[config.mk]
export PLATFORM = ihp-sg13g2
export DESIGN_NAME = seg_scan_drv_flat
export DESIGN_NICKNAME = d
export VERILOG_FILES = /design/src/rtl/seg_scan_drv_if.sv /design/src/rtl/seg_scan_drv.sv /design/src/flat_wrapper.sv
export SDC_FILE = /design/constraint.sdc
export NUM_CORES = 1
export LEC_CHECK = 0
export ABC_CLOCK_PERIOD_IN_PS = 2180
export BUFFER_PORTS_ARGS = -buffer_cell sg13g2_buf_2
export CORE_UTILIZATION = 50
export DETAILED_ROUTE_END_ITERATION = 7
export PLACE_DENSITY = 0.72
export SETUP_SLACK_MARGIN = 0.2
export SLEW_MARGIN = 10
export SYNTH_ARGS = -nofsm -noshare
export SYNTH_HDL_FRONTEND = slang
export SYNTH_SLANG_ARGS = --single-unit
[constraint.sdc]
create_clock -name clk_scan -period 2.18 [get_ports clk_scan]
set_input_delay 0.109 -clock clk_scan [delete_from_list [all_inputs] [get_ports clk_scan]]
set_output_delay 0.109 -clock clk_scan [all_outputs]
set_load 0.01 [all_outputs]
[src/rtl/seg_scan_drv_if.sv]
// Operand/indicator input bundle and multiplexed 7-segment output lines for seg_scan_drv.
interface seg_scan_drv_if;
    logic [3:0] op_1;
    logic [3:0] op_2;
    logic [7:0] ind;
    logic [3:0] dp_mask;
    logic       lz_en;
    logic       load;
    logic [7:0] seg_n;
    logic [3:0] dig_n;
    logic       frame_done;

    modport master (
        output op_1, op_2, ind, dp_mask, lz_en, load,
        input  seg_n, dig_n, frame_done
    );

    modport slave (
        input  op_1, op_2, ind, dp_mask, lz_en, load,
        output seg_n, dig_n, frame_done
    );
endinterface

[src/rtl/seg_scan_drv.sv]
// 4-digit common-anode 7-segment scan driver with frame-synchronous double buffering,
// inter-digit blanking and optional leading-zero suppression on digit 1.
module seg_scan_drv #(
    parameter int unsigned SCAN_DIV  = 50000,
    parameter int unsigned BLANK_CYC = 500
) (
    input  logic           clk_scan,
    input  logic           rst_n,
    seg_scan_drv_if.slave  bus
);
    localparam int unsigned MAX_CYC = (SCAN_DIV > BLANK_CYC) ? SCAN_DIV : BLANK_CYC;
    localparam int unsigned CNT_W   = (MAX_CYC > 1) ? $clog2(MAX_CYC) : 1;
    localparam int unsigned IDX_W   = 2;

    typedef enum logic {
        ST_BLANK = 1'b0,
        ST_SHOW  = 1'b1
    } state_e;

    typedef struct packed {
        logic [3:0] op_1;
        logic [3:0] op_2;
        logic [7:0] ind;
        logic [3:0] dp_mask;
        logic       lz_en;
    } disp_buf_t;

    state_e             state_q, state_d;
    logic [CNT_W-1:0]   cnt_q, cnt_d;
    logic [IDX_W-1:0]   idx_q, idx_d;
    disp_buf_t          shadow_q, shadow_d;
    disp_buf_t          disp_q, disp_d;
    logic               pending_q, pending_d;
    logic [7:0]         seg_q, seg_d;
    logic [3:0]         dig_q, dig_d;
    logic               fd_q, fd_d;

    logic               boundary;
    logic [3:0]         nib;
    logic               dp_on;
    logic               suppress;

    // Active-low a..g pattern for one hex nibble.
    function automatic logic [6:0] hex7(input logic [3:0] v);
        logic [6:0] p;
        case (v)
            4'h0: p = 7'h40;
            4'h1: p = 7'h79;
            4'h2: p = 7'h24;
            4'h3: p = 7'h30;
            4'h4: p = 7'h19;
            4'h5: p = 7'h12;
            4'h6: p = 7'h02;
            4'h7: p = 7'h78;
            4'h8: p = 7'h00;
            4'h9: p = 7'h10;
            4'hA: p = 7'h08;
            4'hB: p = 7'h03;
            4'hC: p = 7'h46;
            4'hD: p = 7'h21;
            4'hE: p = 7'h06;
            default: p = 7'h0E;
        endcase
        return p;
    endfunction

    always_comb begin
        state_d   = state_q;
        cnt_d     = cnt_q + CNT_W'(1);
        idx_d     = idx_q;
        shadow_d  = shadow_q;
        disp_d    = disp_q;
        pending_d = pending_q;
        fd_d      = 1'b0;
        boundary  = 1'b0;
        seg_d     = 8'hFF;
        dig_d     = 4'hF;
        nib       = 4'h0;

        case (state_q)
            ST_BLANK: begin
                if (cnt_q == CNT_W'(BLANK_CYC - 1)) begin
                    state_d  = ST_SHOW;
                    cnt_d    = '0;
                    boundary = (idx_q == IDX_W'(0));
                end
            end
            ST_SHOW: begin
                if (cnt_q == CNT_W'(SCAN_DIV - 1)) begin
                    state_d = ST_BLANK;
                    cnt_d   = '0;
                    idx_d   = idx_q + IDX_W'(1);
                end
            end
            default: begin
                state_d = ST_BLANK;
                cnt_d   = '0;
            end
        endcase

        if (boundary && pending_q) begin
            disp_d    = shadow_q;
            pending_d = 1'b0;
            fd_d      = 1'b1;
        end

        // A load on the boundary cycle lands in the shadow and waits for the next frame.
        if (bus.load) begin
            shadow_d  = '{op_1: bus.op_1, op_2: bus.op_2, ind: bus.ind,
                          dp_mask: bus.dp_mask, lz_en: bus.lz_en};
            pending_d = 1'b1;
        end

        case (idx_d)
            2'd0:    nib = disp_d.ind[3:0];
            2'd1:    nib = disp_d.ind[7:4];
            2'd2:    nib = disp_d.op_2;
            default: nib = disp_d.op_1;
        endcase
        dp_on    = disp_d.dp_mask[idx_d];
        suppress = (idx_d == IDX_W'(1)) && disp_d.lz_en && (disp_d.ind[7:4] == 4'h0);

        // Outputs are computed from the next state so they change on the entering edge.
        if (state_d == ST_SHOW) begin
            dig_d = ~(4'b0001 << idx_d);
            if (!suppress) begin
                seg_d = {~dp_on, hex7(nib)};
            end
        end
    end

    always_ff @(posedge clk_scan or negedge rst_n) begin
        if (!rst_n) begin
            state_q   <= ST_BLANK;
            cnt_q     <= '0;
            idx_q     <= '0;
            shadow_q  <= '0;
            disp_q    <= '0;
            pending_q <= 1'b0;
            seg_q     <= 8'hFF;
            dig_q     <= 4'hF;
            fd_q      <= 1'b0;
        end else begin
            state_q   <= state_d;
            cnt_q     <= cnt_d;
            idx_q     <= idx_d;
            shadow_q  <= shadow_d;
            disp_q    <= disp_d;
            pending_q <= pending_d;
            seg_q     <= seg_d;
            dig_q     <= dig_d;
            fd_q      <= fd_d;
        end
    end

    assign bus.seg_n      = seg_q;
    assign bus.dig_n      = dig_q;
    assign bus.frame_done = fd_q;
endmodule
[src/flat_wrapper.sv]
// flat-port wrapper written by rule: the top's interface ports become plain ports
module seg_scan_drv_flat 
#(
    parameter int unsigned SCAN_DIV  = 50000,
    parameter int unsigned BLANK_CYC = 500
)
  (clk_scan, rst_n, bus_op_1, bus_op_2, bus_ind, bus_dp_mask, bus_lz_en, bus_load, bus_seg_n, bus_dig_n, bus_frame_done);
  seg_scan_drv_if bus_i ();
  input  logic clk_scan;
  input  logic rst_n;
  input wire logic [$bits(bus_i.op_1)-1:0] bus_op_1;
  input wire logic [$bits(bus_i.op_2)-1:0] bus_op_2;
  input wire logic [$bits(bus_i.ind)-1:0] bus_ind;
  input wire logic [$bits(bus_i.dp_mask)-1:0] bus_dp_mask;
  input wire logic [$bits(bus_i.lz_en)-1:0] bus_lz_en;
  input wire logic [$bits(bus_i.load)-1:0] bus_load;
  output wire logic [$bits(bus_i.seg_n)-1:0] bus_seg_n;
  output wire logic [$bits(bus_i.dig_n)-1:0] bus_dig_n;
  output wire logic [$bits(bus_i.frame_done)-1:0] bus_frame_done;
  assign bus_i.op_1 = bus_op_1;
  assign bus_i.op_2 = bus_op_2;
  assign bus_i.ind = bus_ind;
  assign bus_i.dp_mask = bus_dp_mask;
  assign bus_i.lz_en = bus_lz_en;
  assign bus_i.load = bus_load;
  assign bus_seg_n = bus_i.seg_n;
  assign bus_dig_n = bus_i.dig_n;
  assign bus_frame_done = bus_i.frame_done;
  seg_scan_drv #(.SCAN_DIV(SCAN_DIV), .BLANK_CYC(BLANK_CYC)) u_core (.clk_scan(clk_scan), .rst_n(rst_n), .bus(bus_i));
endmodule
# Word level (Yosys, flattened, before mapping)
# Memory sizes are Yosys's and may differ from the RTL's.
# Cells that the tools add are included.
[word_totals]
in_bits = 24
reg_bits = 75
mem_bits_ro = 112
memories = 1
output_inout_bits = 13
[mem_list]
columns = ["name", "words", "width", "read_ports", "rd_clocked_by_memory_dff", "write_ports", "line_no", "rtl"]
rows = [
  ["(no name shown)", 16, 7, 1, 0, 0, "seg_scan_drv.sv:46", "case (v)"],
]
[classes]
n_reduce_logical = 7
shifts = 1
order_cmp = 1
n_eq_ne = 4
n_mux = 20
bitwise_logic = 3
add_sub_neg = 2
[ops]
columns = ["cell", "count"]
rows = [
  ["16-bit 2-to-1 mux", 2],
  ["16-bit one-hot mux with 2 select lines", 1],
  ["21-bit 2-to-1 mux", 1],
  ["16-bit by 1-bit adder with 16-bit output, second input constant", 1],
  ["16-bit equality test, second input constant", 1],
  ["16-bit by 9-bit equality test with 1-bit output, second input constant", 1],
  ["8-bit 2-to-1 mux", 2],
  ["4-bit one-hot mux with 3 select lines", 1],
  ["1-bit 2-to-1 mux", 8],
  ["2-bit zero test", 2],
  ["4-bit zero test", 1],
  ["2-bit 2-to-1 mux", 2],
  ["4-bit 2-to-1 mux", 1],
  ["4-bit inverter", 1],
  ["1-bit by 2-bit left shift with 4-bit output, first input constant", 1],
  ["1-bit logical AND", 3],
  ["2-bit by 3-bit less-than comparator with 1-bit output, second input constant", 1],
  ["2-bit by 1-bit adder with 2-bit output, second input constant", 1],
  ["1-bit binary-select mux with 2-bit select", 1],
  ["2-bit by 1-bit equality test with 1-bit output, second input constant", 1],
  ["2-bit equality test, second input constant", 1],
  ["1-bit inverter", 2],
  ["1-bit one-hot mux with 2 select lines", 1],
  ["2-bit nonzero test", 1],
]

# Logic depth before layout (Yosys ltp)
# Gate-level depths: netlist (run 1).
[depth]
word_depth = 10
mapped_depth = 12
mapped_depth_nobuf = 10

# Least setup slack after synthesis (run 1)
# No wires, ideal clock.
[synth_path]
path_kind = "reg-to-reg"
startpoint = "register u_core.cnt_q[9]"
endpoint = "register u_core.seg_q[0], in the netlist u_core.bus.seg_n[0]"
path_buffers = 2
path_stages_with_launch = 11
required_time_ps = 2042
period_less_slack_ps = 1875
path_slack_ps = 305
arrival_time_ps = 1737
cell_sequence = "dfrbpq_1 > nand2b_1 > or4_1 > nor4_2 > buf_8 > mux2_1 > mux2_1 > o21ai_1 > buf_4 > mux2_1 > a221oi_1"
[synth_lines]
columns = ["element", "line_no", "rtl"]
rows = [
  ["from (decl)", "seg_scan_drv.sv:29", "logic [CNT_W-1:0] cnt_q, cnt_d;"],
  ["from (signal assigned)", "seg_scan_drv.sv:145", "cnt_q <= cnt_d;"],
  ["to (signal assigned)", "seg_scan_drv.sv:150", "seg_q <= seg_d;"],
  ["to (decl)", "seg_scan_drv.sv:34", "logic [7:0] seg_q, seg_d;"],
]

==> metrics.md, run 1 <==
| Metric | Value |
|---|---|
| Status | `finished, violations left` |
| Failing checks | `fanout limit` |
| Net count after synthesis | `roughly 320` |
| Synth top area share | `approximately three fifths` |
| Die Y | `146 um` |
| Critical path cell sequence | `nor2b_1 > nand4_1 > nor4_2 > buf_2 > buf_1 > mux2_1 > a22oi_1 > o21ai_1 > buf_2 > buf_1 > and2_1 > mux4_1 > nor2_1` |
| Avg Inst Size Synth | `20.9 um2` |
| Final Non-Filler Cells | `a little over 400` |
| Core Region | `approximately 0.012 mm2` |
| Post-DP HPWL | `between 6000 and 7000 um` |
| Per-cell routed wire length | `23.4 um` |
| Metal2 Routed Length | `about 5300 um` |
| Seq/Total Area, Yosys | `around 60%` |
| Clock transition at the registers of the reported paths | `roughly 30 ps` |
| DRT Pass-1 Iters | `4` |
| Share of layout cells above drive strength 1 | `roughly 18%` |
| Inserted Diodes | `0` |
| Worst min path class | `input port to flip-flop` |
| Site row count | `28` |
| Leakage | `roughly 0.31 uW` |
| CTS H-Tree Depth | `4` |
| Largest net degree at the start of global routing | `17` |
| TritonCTS sink count | `75` |
| CTS Buf Count | `17` |
| CTS root buf | `buf_4` |
| Nature of the critical path endpoint | `flip-flop` |
| Total congestion overflow | `0` |
| Final wirelength | `~9600 um` |
| Unrepaired setup endpoints after global routing | `yes` |
| TNS Setup | `0 ps` |
| Port Buf Inserts | `36` |
| Worst-Skew Late Latency | `between 300 and 400 ps` |
| Vias/cell | `5.70` |
| Combinational power share | `about 3.3%` |
| Well Taps | `0` |
| Pint | `around 2500 uW` |
| First-pass GRT wire length | `between 15000 and 20000 um` |
| Max stage delay on crit path | `about 210 ps` |
| Maximum achievable frequency | `about 0.50 GHz` |
| Final worst path period need | `between 1500 and 2000 ps` |
| Switching Share | `13.8%` |
| Clock power frac | `31.4%` |
| Area of the mapped netlist | `a little over 0.006 mm2` |
| Reg power frac | `about two thirds` |
| Slew Limit Headroom | `around 86%` |
| Crit start category | `flip-flop` |
| Max-fanout violation count | `1` |
| TritonCTS clock tree | `done` |
| Yosys top cell by area | `dfrbpq_1` |
| Placed Cells | `around 340` |
| DRC viols | `0` |
| I/O Pins | `37` |
| Antenna-violating nets left | `0` |
| Count of pins over their slew limit | `0` |
| Routed vias | `between 2000 and 2500` |
| Synth cell types | `27` |
| CP max FO | `4` |
| Final setup violation count | `0` |
| Clock Path Buffers | `2` |
| Initial antenna violation count | `0` |
| Period utilisation layout | `between 90% and 100%` |
| Metal3 WL | `just over 4000 um` |
| Worst EP required | `between 2000 and 2500 ps` |
| Overall Global Routing Usage | `about 6.4%` |
| Initial DRC Count | `98` |
| Worst ir drop on vdd | `3.82 mV` |
| Final hold violation count | `0` |
| Synth warn | `1` |
| P_sw | `between 400 and 500 uW` |
| Vias in the first global route | `2461` |
| FF+latch count, synth | `75` |
| Die area | `between 0.02 and 0.025 mm2` |
| Final setup skew | `~3.7 ps` |
| Worst path arrival time | `roughly 2200 ps` |
| Top post-synthesis cells by area | `dfrbpq_1 60%, mux2_1 13%, nor2_1 3.0%` |
| Hold slack | `about 33 ps` |
| Die width | `~150 um` |
| Pwr per Cell Area | `386 mW/mm2` |
| Max-Cap Viols | `0` |
| Routed wl Metal4 | `163 um` |
| Top FF cell, synth | `dfrbpq_1` |
| Slowest CP cell | `nor4_2` |
| Least-Margin Pin Slew | `around 360 ps` |
| Crit path kind | `flip-flop to flip-flop` |
| Max Used Layer | `Metal4` |
| Area delta synth->final | `22.4%` |
| Nets@finish | `431` |
| Routability cong. | `around 0.5` |
| Number of fill cells in the layout | `approximately 550` |
| Initial Utilization | `52.5%` |
| Synthesized instance count | `roughly 290` |
## placed cells by master (no fill, tap or decap), types with 8 or more instances in the layout
cell type / instances
xor2_1: 8
nand2b_1: 8
nand2_1: 17
xnor2_1: 10
inv_1: 35
o21ai_1: 12
nor2_1: 24
buf_2: 42
buf_8: 16
dfrbpq_1: 71
buf_1: 39
dlygate4sd3_1: 24
mux2_1: 45
## per-layer routing
metal / global-route usage (%) / vias up
Metal5: 0 / -
Metal4: 0.152 / 0
Metal3: 9.84 / 34
Metal2: 16.3 / 1028
Metal1: - / 1274
## final cells by class
class,instances,area (um2),area share (%)
flip-flops and latches,75,3680,49.0
repair buffers,106,1070,14.2
clock buffers,17,392,5.22
clock inverters,5,27.2,0.362
multi-input cells,176,2170,28.9
inverters,31,171,2.27
## worst max-delay path, delay by kind of cell, from the launching register on
family,cells,cell delay (ps)
mux,2,390
buf+inv,4,430
compound gates,2,220
flops,1,200
simple gates,5,630
## flip-flops by register name, indices dropped and copies added, names as in the netlist
register	count
u_core.disp_q	21
u_core.shadow_q	21
u_core.cnt_q	16
u_core.bus.seg_n	8
u_core.bus.dig_n	4
u_core.idx_q	2
u_core.bus.frame_done	1
u_core.pending_q	1
u_core.state_q	1
## worst paths after layout
check	slack [ps]	to	depth (start not counted)	startpoint
max in group asynchronous	1060	u_core.cnt_q[10]	5	rst_n
min	30	u_core.shadow_q[12]	2	bus_load
max	190	u_core.bus.seg_n[3]	13	u_core.cnt_q[6]
min in group asynchronous	380	u_core.disp_q[16]	2	rst_n
max reg2reg	190	u_core.bus.seg_n[3]	13	u_core.cnt_q[6]
min reg2reg	280	u_core.cnt_q[0]	1	u_core.cnt_q[0]
## cell usage after synthesis (3+ instances only)
master	number
a221oi_1	5
nor2_1	25
a22oi_1	5
inv_1	31
buf_1	5
nand2_1	19
and2_1	6
nor2b_1	5
o21ai_1	12
dfrbpq_1	75
nand3_1	7
xor2_1	8
mux2_1	45
nor3_1	5
and4_1	4
buf_8	3
xnor2_1	10
nand2b_1	8
## cells by family after synthesis
logic type,synth area share [%]
buffers and inverters,5.12
AO/OA/AOI/OAI,4.14
multiplexers,13.9
AND/OR/NAND/NOR,12.7
XOR/XNOR,4.26
flip-flops,59.9
## power by group through the flow
stage / combinational, uW / sequential (uW) / clock, uW
2_1_floorplan: 29.4 / 1910 / 0
3_3_place_gp: 66.0 / 1910 / 0
4_1_cts: 93.3 / 1900 / 926
6_report: 95.3 / 1900 / 911
3_5_place_dp: 67.6 / 1910 / 0
5_1_grt: 103 / 1900 / 982
## per-stage QoR
step	utilization, %	worst slack (ps)	cell area, um2	total power, uW
after global routing	64.3	40.1	7510	2980
after floorplan	-	305	6140	1940
after detailed placement	55.7	55.6	6510	1980
after CTS	63.1	208	7370	2920
after global placement	55.7	115	6510	1980
final	64.3	194	7510	2900
## repair_timing
action,in CTS,in global routing
endpoints found under the hold margin,21,4
gates resized for setup,3,11
setup buffers,7,13
pin swaps,3,11
endpoints found under the setup margin,7,8
hold buffers,23,1
(Power assumes the default switching activity.)
==> inputs of run 2 (changes only) <==
--- a/config.mk
+++ b/config.mk
@@ -6,10 +6,12 @@
 export NUM_CORES = 1
 export LEC_CHECK = 0
 export ABC_CLOCK_PERIOD_IN_PS = 2180
-export BUFFER_PORTS_ARGS = -buffer_cell sg13g2_buf_2
-export CORE_UTILIZATION = 50
+export BUFFER_PORTS_ARGS = -buffer_cell sg13g2_buf_4
+export CELL_PAD_IN_SITES_DETAIL_PLACEMENT = 0
+export CELL_PAD_IN_SITES_GLOBAL_PLACEMENT = 2
+export CORE_UTILIZATION = 41
 export DETAILED_ROUTE_END_ITERATION = 7
-export PLACE_DENSITY = 0.72
+export PLACE_DENSITY_LB_ADDON = 0.1
 export SETUP_SLACK_MARGIN = 0.2
 export SLEW_MARGIN = 10
 export SYNTH_ARGS = -nofsm -noshare
==> constraint.sdc (replaced) <==
create_clock -name clk_scan -period 2.18 [get_ports clk_scan]
set_input_delay 0.109 -clock clk_scan [delete_from_list [all_inputs] [get_ports clk_scan]]
set_output_delay 0.109 -clock clk_scan [all_outputs]
set_load 0.05 [all_outputs]
==> run 2 against run 1 <==
The run still ends with fanout limit unresolved. Utilization fell by 9.5 points. Flip-flop and latch count stayed put. Critical path depth down 1. Combinational power increased by 14%. Clock skew fell by 0.72 ps. Clock power is 0.7% higher. Highest routed layer unchanged.
==> metrics.md, run 2 (synthesized netlist as in run 1, its figures left out) <==
| Metric | Value |
|---|---|
| WP buf/inv | `4` |
| Inserted Diodes | `0` |
| Site row count | `31` |
| CTS H-Tree Depth | `4` |
| Routed vias | `approximately 2300` |
| Crit path kind | `flip-flop to flip-flop` |
| Total congestion overflow | `0` |
| Largest net degree at the start of global routing | `17` |
| Core Region | `0.0143 mm2` |
| Initial Utilization | `43.0%` |
| Vias/cell | `between 5 and 6` |
| Least-Margin Pin Slew | `roughly 230 ps` |
| Clock Path Buffers | `2` |
| Max-fanout violation count | `1` |
| Vias in the first global route | `about 2500` |
| Crit-path leading delay family | `buffers and inverters` |
| Worst path arrival time | `2050 ps` |
| Pwr per Cell Area | `about 370 mW/mm2` |
| Antenna-violating nets left | `0` |
| Initial DRC Count | `roughly 130` |
| Final worst path period need | `between 1500 and 2000 ps` |
| TNS Setup | `0 ps` |
| Clock transition at the registers of the reported paths | `30 ps` |
| Final wirelength | `between 9000 and 10000 um` |
| TritonCTS sink count | `75` |
| DRT Pass-1 Iters | `4` |
| Failing checks | `fanout limit` |
| Pint | `roughly 2500 uW` |
| First-pass GRT wire length | `approximately 16000 um` |
| Number of fill cells in the layout | `between 700 and 800` |
| Worst ir drop on vdd | `between 7 and 8 mV` |
| Power Total | `2920 uW` |
| Clock power frac | `roughly a third` |
| P_sw | `407 uW` |
| Max-Cap Viols | `0` |
| CTS Buf Count | `17` |
| Final setup skew | `approximately 3 ps` |
| Maximum achievable frequency | `between 0.5 and 0.6 GHz` |
| Post-DP HPWL | `between 6000 and 7000 um` |
| Slowest CP cell | `dfrbpq_2` |
| Initial antenna violation count | `0` |
| Worst EP required | `2360 ps` |
| Port Buf Inserts | `36` |
| Die width | `157 um` |
| CTS root buf | `buf_4` |
| Count of pins over their slew limit | `0` |
| Nature of the critical path endpoint | `flip-flop` |
| Worst-Skew Late Latency | `330 ps` |
| Commonest non-fill, non-tap cell in the layout | `dfrbpq_1` |
| DRC viols | `0` |
| Area delta synth->final | `27.5%` |
| Per-cell routed wire length | `between 20 and 25 um` |
| Slew Limit Headroom | `about nine tenths` |
| Overall Global Routing Usage | `roughly 5.7%` |
| Die Y | `~160 um` |
| Status | `finished, violations left` |
| I/O Pins | `37` |
| CP max FO | `8` |
| Share of layout cells above drive strength 1 | `20.1%` |
| Max stage delay on crit path | `about 200 ps` |
| Crit start category | `flip-flop` |
| Die area | `approximately 0.025 mm2` |
| Routability cong. | `about 0.47` |
| Worst min path class | `input port to flip-flop` |
| Highest-count cells in the layout ignoring fill and taps | `68 x dfrbpq_1, 43 x mux2_1, 38 x buf_4` |
| Period utilisation layout | `85.9%` |
| Well Taps | `0` |
| Final hold violation count | `0` |
| Switching Share | `13.9%` |
| Leakage | `between 0.4 and 0.5 uW` |
| Final setup violation count | `0` |
| Critical path cell sequence | `nor4_2 > nand2_2 > nor4_2 > buf_2 > buf_8 > mux2_1 > mux2_1 > o21ai_1 > buf_4 > buf_2 > nor2_1 > a221oi_1` |
| Combinational power share | `~3.7%` |
| Biggest regs | `u_core.disp_q (21), u_core.shadow_q (21), u_core.cnt_q (16)` |
| Unrepaired setup endpoints after global routing | `yes` |
| TritonCTS clock tree | `done` |
| Nets@finish | `between 400 and 500` |
| Reg power frac | `between 60% and 70%` |
run 2: cell types whose count changed in the layout (fill, tap and decap cells not counted), sizes merged:
cell,before,now
dlygate4sd3,24,27
run 2: final cells by class:
type	count	area, um2	share of cell area (%)
Multi-Input combinational cell	176	2190	28.0
Timing Repair Buffer	109	1360	17.4
Sequential cell	75	3690	47.1
Clock inverter	5	27.2	0.348
Inverter	31	169	2.16
Clock buffer	17	392	5.01
run 2: tightest hold or removal path, cell delays in order:
cell and delay (ps):
buf_4 70, buf_1 140, nand2_1 60, o21ai_1 40
run 2: power groups by stage:
stage,logic (uW),registers [uW],clock network (uW)
after floorplan,29.4,1910,0
after CTS,110,1900,941
after global placement,76.1,1910,0
final,109,1900,917
after global routing,120,1900,998
after detailed placement,77.5,1910,0
run 2: metrics by stage:
| stage | utilization, % | setup slack (ps) | area [um2] | std cells | hold WS, ps |
|---|---|---|---|---|---|
| detailed placement | 47.2 | 99.4 | 6740 | 349 | 279 |
| CTS | 53.7 | 213 | 7670 | 401 | 115 |
| floorplan | - | 305 | 6140 | 293 | 206 |
| global route | 54.8 | 200 | 7830 | 413 | 125 |
| global placement | 47.2 | 118 | 6740 | 349 | 276 |
| finish | 54.8 | 307 | 7830 | 413 | 129 |
run 2: repair_timing:
item | 4_1_cts | 5_1_grt
setup buffers | 3 | 12
setup endpoints to repair | 7 | 7
pin swaps | 2 | 10
resized for setup | 9 | 19
hold endpoints to repair | 25 | 0
hold buffers | 27 | 0
gates cloned | 0 | 0
run 2: final timing paths:
check / start / to / cells after the start / slack, ps
min in group asynchronous: rst_n / u_core.disp_q[20] / 2 / 370
worst min register to register: u_core.cnt_q[13] / u_core.cnt_q[13] / 1 / 290
worst max register to register: u_core.cnt_q[11] / u_core.bus.seg_n[5] / 12 / 310
max in group asynchronous: rst_n / u_core.bus.seg_n[6] / 5 / 1170
worst min-delay path: bus_load / u_core.shadow_q[5] / 4 / 130
worst max-delay path: u_core.cnt_q[11] / u_core.bus.seg_n[5] / 12 / 310
run 2: routing by layer:
layer | share of wire, % | wire, um | GRT usage (%)
Metal2 | 54 | 5190 | 13.7
Metal3 | 46 | 4430 | 9.64
Metal5 | 0 | 0 | 0
Metal4 | 0.41 | 40 | 0
==> inputs of run 3 (changes only) <==
--- a/config.mk
+++ b/config.mk
@@ -5,11 +5,11 @@
 export SDC_FILE = /design/constraint.sdc
 export NUM_CORES = 1
 export LEC_CHECK = 0
-export ABC_CLOCK_PERIOD_IN_PS = 2180
+export ABC_CLOCK_PERIOD_IN_PS = 2300
 export BUFFER_PORTS_ARGS = -buffer_cell sg13g2_buf_4
 export CELL_PAD_IN_SITES_DETAIL_PLACEMENT = 0
 export CELL_PAD_IN_SITES_GLOBAL_PLACEMENT = 2
-export CORE_UTILIZATION = 41
+export CORE_UTILIZATION = 45
 export DETAILED_ROUTE_END_ITERATION = 7
 export PLACE_DENSITY_LB_ADDON = 0.1
 export SETUP_SLACK_MARGIN = 0.2
==> constraint.sdc (replaced) <==
create_clock -name clk_scan -period 2.3 [get_ports clk_scan]
set_input_delay 0.115 -clock clk_scan [delete_from_list [all_inputs] [get_ports clk_scan]]
set_output_delay 0.115 -clock clk_scan [all_outputs]
set_load 0.05 [all_outputs]
==> run 3 against run 2 <==
Sequential power fell by 5%. Final cell count fell by 2.9%. Non-clock buffer count fell by 12. Flip-flop and latch count is the same. The run still ends with fanout limit unresolved. Utilization rose by 3.6 points. Maximum frequency fell by 4.0%. Highest routed layer unchanged. Final area decreased by 1.7%. Die area down 6.9%. Critical path depth decreased by 2. Via count fell by 0.87%. Combinational power is 6% lower. Wire length shrank 2.5%.
==> metrics.md, run 3 (synthesized netlist as in run 1, its figures left out) <==
| Metric | Value |
|---|---|
| Hold slack | `119 ps` |
| FF-to-FF Start | `u_core.cnt_q[1]` |
| Commonest non-fill, non-tap cell in the layout | `dfrbpq_1` |
| Initial antenna violation count | `0` |
| Final setup margin | `roughly 350 ps` |
| Site row count | `30` |
| Largest net degree at the start of global routing | `17` |
| I/O Pins | `37` |
| CTS root buf | `buf_4` |
| Worst EP required | `between 2000 and 3000 ps` |
| Nature of the critical path endpoint | `flip-flop` |
| Die Y | `about 150 um` |
| Initial Utilization | `between 40% and 50%` |
| CTS Buf Count | `17` |
| Area delta synth->final | `25.4%` |
| Vias in the first global route | `2530` |
| Overall Global Routing Usage | `5.93%` |
| Total congestion overflow | `0` |
| Well Taps | `0` |
| Final wirelength | `9420 um` |
| TritonCTS sink count | `75` |
| Status | `finished, violations left` |
| Highest-count cells in the layout ignoring fill and taps | `74 x dfrbpq_1, 43 x mux2_1, 40 x buf_4` |
| Initial DRC Count | `71` |
| Unrepaired setup endpoints after global routing | `no` |
| Per-cell routed wire length | `around 23 um` |
| Die area | `~0.023 mm2` |
| CP max FO | `7` |
| Critical path cell sequence | `nand2_1 > or4_1 > nor4_2 > buf_4 > mux2_1 > mux2_1 > o21ai_1 > buf_4 > mux4_1 > nor2_1` |
| Core Region | `0.0132 mm2` |
| Final worst path period need | `slightly below 2000 ps` |
| Worst ir drop on vdd | `between 6 and 7 mV` |
| Worst min path class | `input port to flip-flop` |
| Port Buf Inserts | `36` |
| Max-Cap Viols | `0` |
| Maximum achievable frequency | `approximately 0.51 GHz` |
| Slowest CP cell | `or4_1` |
| TNS Setup | `0 ps` |
| Share of layout cells above drive strength 1 | `a little under a fifth` |
| Final Instance Area | `around 0.0077 mm2` |
| Routed vias | `roughly 2300` |
| Die width | `between 150 and 200 um` |
| DRT Pass-1 Iters | `4` |
| CTS H-Tree Depth | `4` |
| Period utilisation layout | `84.8%` |
| Clock transition at the registers of the reported paths | `approximately 30 ps` |
| Leakage | `between 0.3 and 0.4 uW` |
| Post-DP HPWL | `about 6800 um` |
| DP Area | `0.00671 mm2` |
| Nets@finish | `about 420` |
| Biggest regs | `u_core.disp_q (21), u_core.shadow_q (21), u_core.cnt_q (16)` |
| Final setup skew | `7.19 ps` |
| Worst-Skew Late Latency | `~340 ps` |
| Max-fanout violation count | `1` |
| Final hold violation count | `0` |
| Routability cong. | `slightly below 0.5` |
| Pwr per Cell Area | `between 300 and 400 mW/mm2` |
| Final setup violation count | `0` |
| Count of pins over their slew limit | `0` |
| Critical Path Start | `u_core.cnt_q[1]` |
| Worst path arrival time | `2160 ps` |
| Vias/cell | `5.66` |
| Slew Limit Headroom | `89.9%` |
| Least-Margin Pin Slew | `approximately 250 ps` |
| Crit path kind | `flip-flop to flip-flop` |
| First-pass GRT wire length | `between 15000 and 20000 um` |
| TritonCTS clock tree | `done` |
| Clock Path Buffers | `2` |
| Inserted Diodes | `0` |
| Place WS | `between 150 and 200 ps` |
| Antenna-violating nets left | `0` |
| DRC viols | `0` |
| Failing checks | `fanout limit` |
| Max stage delay on crit path | `between 200 and 300 ps` |
| Worst Min Path Start | `bus_load` |
| Crit start category | `flip-flop` |
==> run 3: stage by stage <==
stage / std cells / power, uW / util [%]
finish: 401 / 2770 / 58.4
global route: 401 / 2850 / 58.4
CTS: 397 / 2790 / 57.7
detailed placement: 345 / 1890 / 51.0
global placement: 345 / 1890 / 51.0
floorplan: 293 / 1840 / -
==> run 3: path summary, 6_finish.rpt <==
path / end / depth (start not counted) / slack (ps)
setup / recovery: u_core.bus.seg_n[3] / 10 / 350
hold / removal: u_core.shadow_q[5] / 4 / 120
setup reg to reg: u_core.bus.seg_n[3] / 10 / 350
hold reg to reg: u_core.cnt_q[0] / 1 / 270
max in group asynchronous: u_core.cnt_q[3] / 5 / 1190
min in group asynchronous: u_core.shadow_q[13] / 2 / 350
==> run 3: per-layer routing <==
metal / vias up / global-route usage (%) / wire (um)
Metal1: 1257 / - / -
Metal3: 14 / 9.47 / 4280
Metal5: - / 0 / 0
Metal4: 0 / 0 / 60
Metal2: 1000 / 14.9 / 5080
==> run 3: report_power, final <==
part | switching [uW] | internal (uW)
clock network | 336 | 530
registers | 11.4 | 1790
logic | 34.9 | 67.5
total | 382 | 2380
==> run 3: area by class of cell <==
cell class,instances,area [um2]
multi-input cells,176,2180
inverters,31,169
clock inverters,5,27.2
clock buffers,17,392
repair buffers,97,1240
fillers,685,5480
flip-flops and latches,75,3680
==> run 3: critical path: cells and delay by family, from the launching register on <==
| family | cells | cell delay (ps) |
|---|---|---|
| AND/OR/NAND/NOR | 4 | 570 |
| multiplexers | 3 | 550 |
| buffers and inverters | 2 | 330 |
| flip-flops | 1 | 210 |
| AO/OA/AOI/OAI | 1 | 160 |
==> run 3: repair_timing <==
action,4_1_cts,5_1_grt
endpoints found under the setup margin,5,7
gates resized for setup,0,18
pin swaps,0,4
hold endpoints to repair,24,0
hold buffers,26,0
setup buffers,4,4
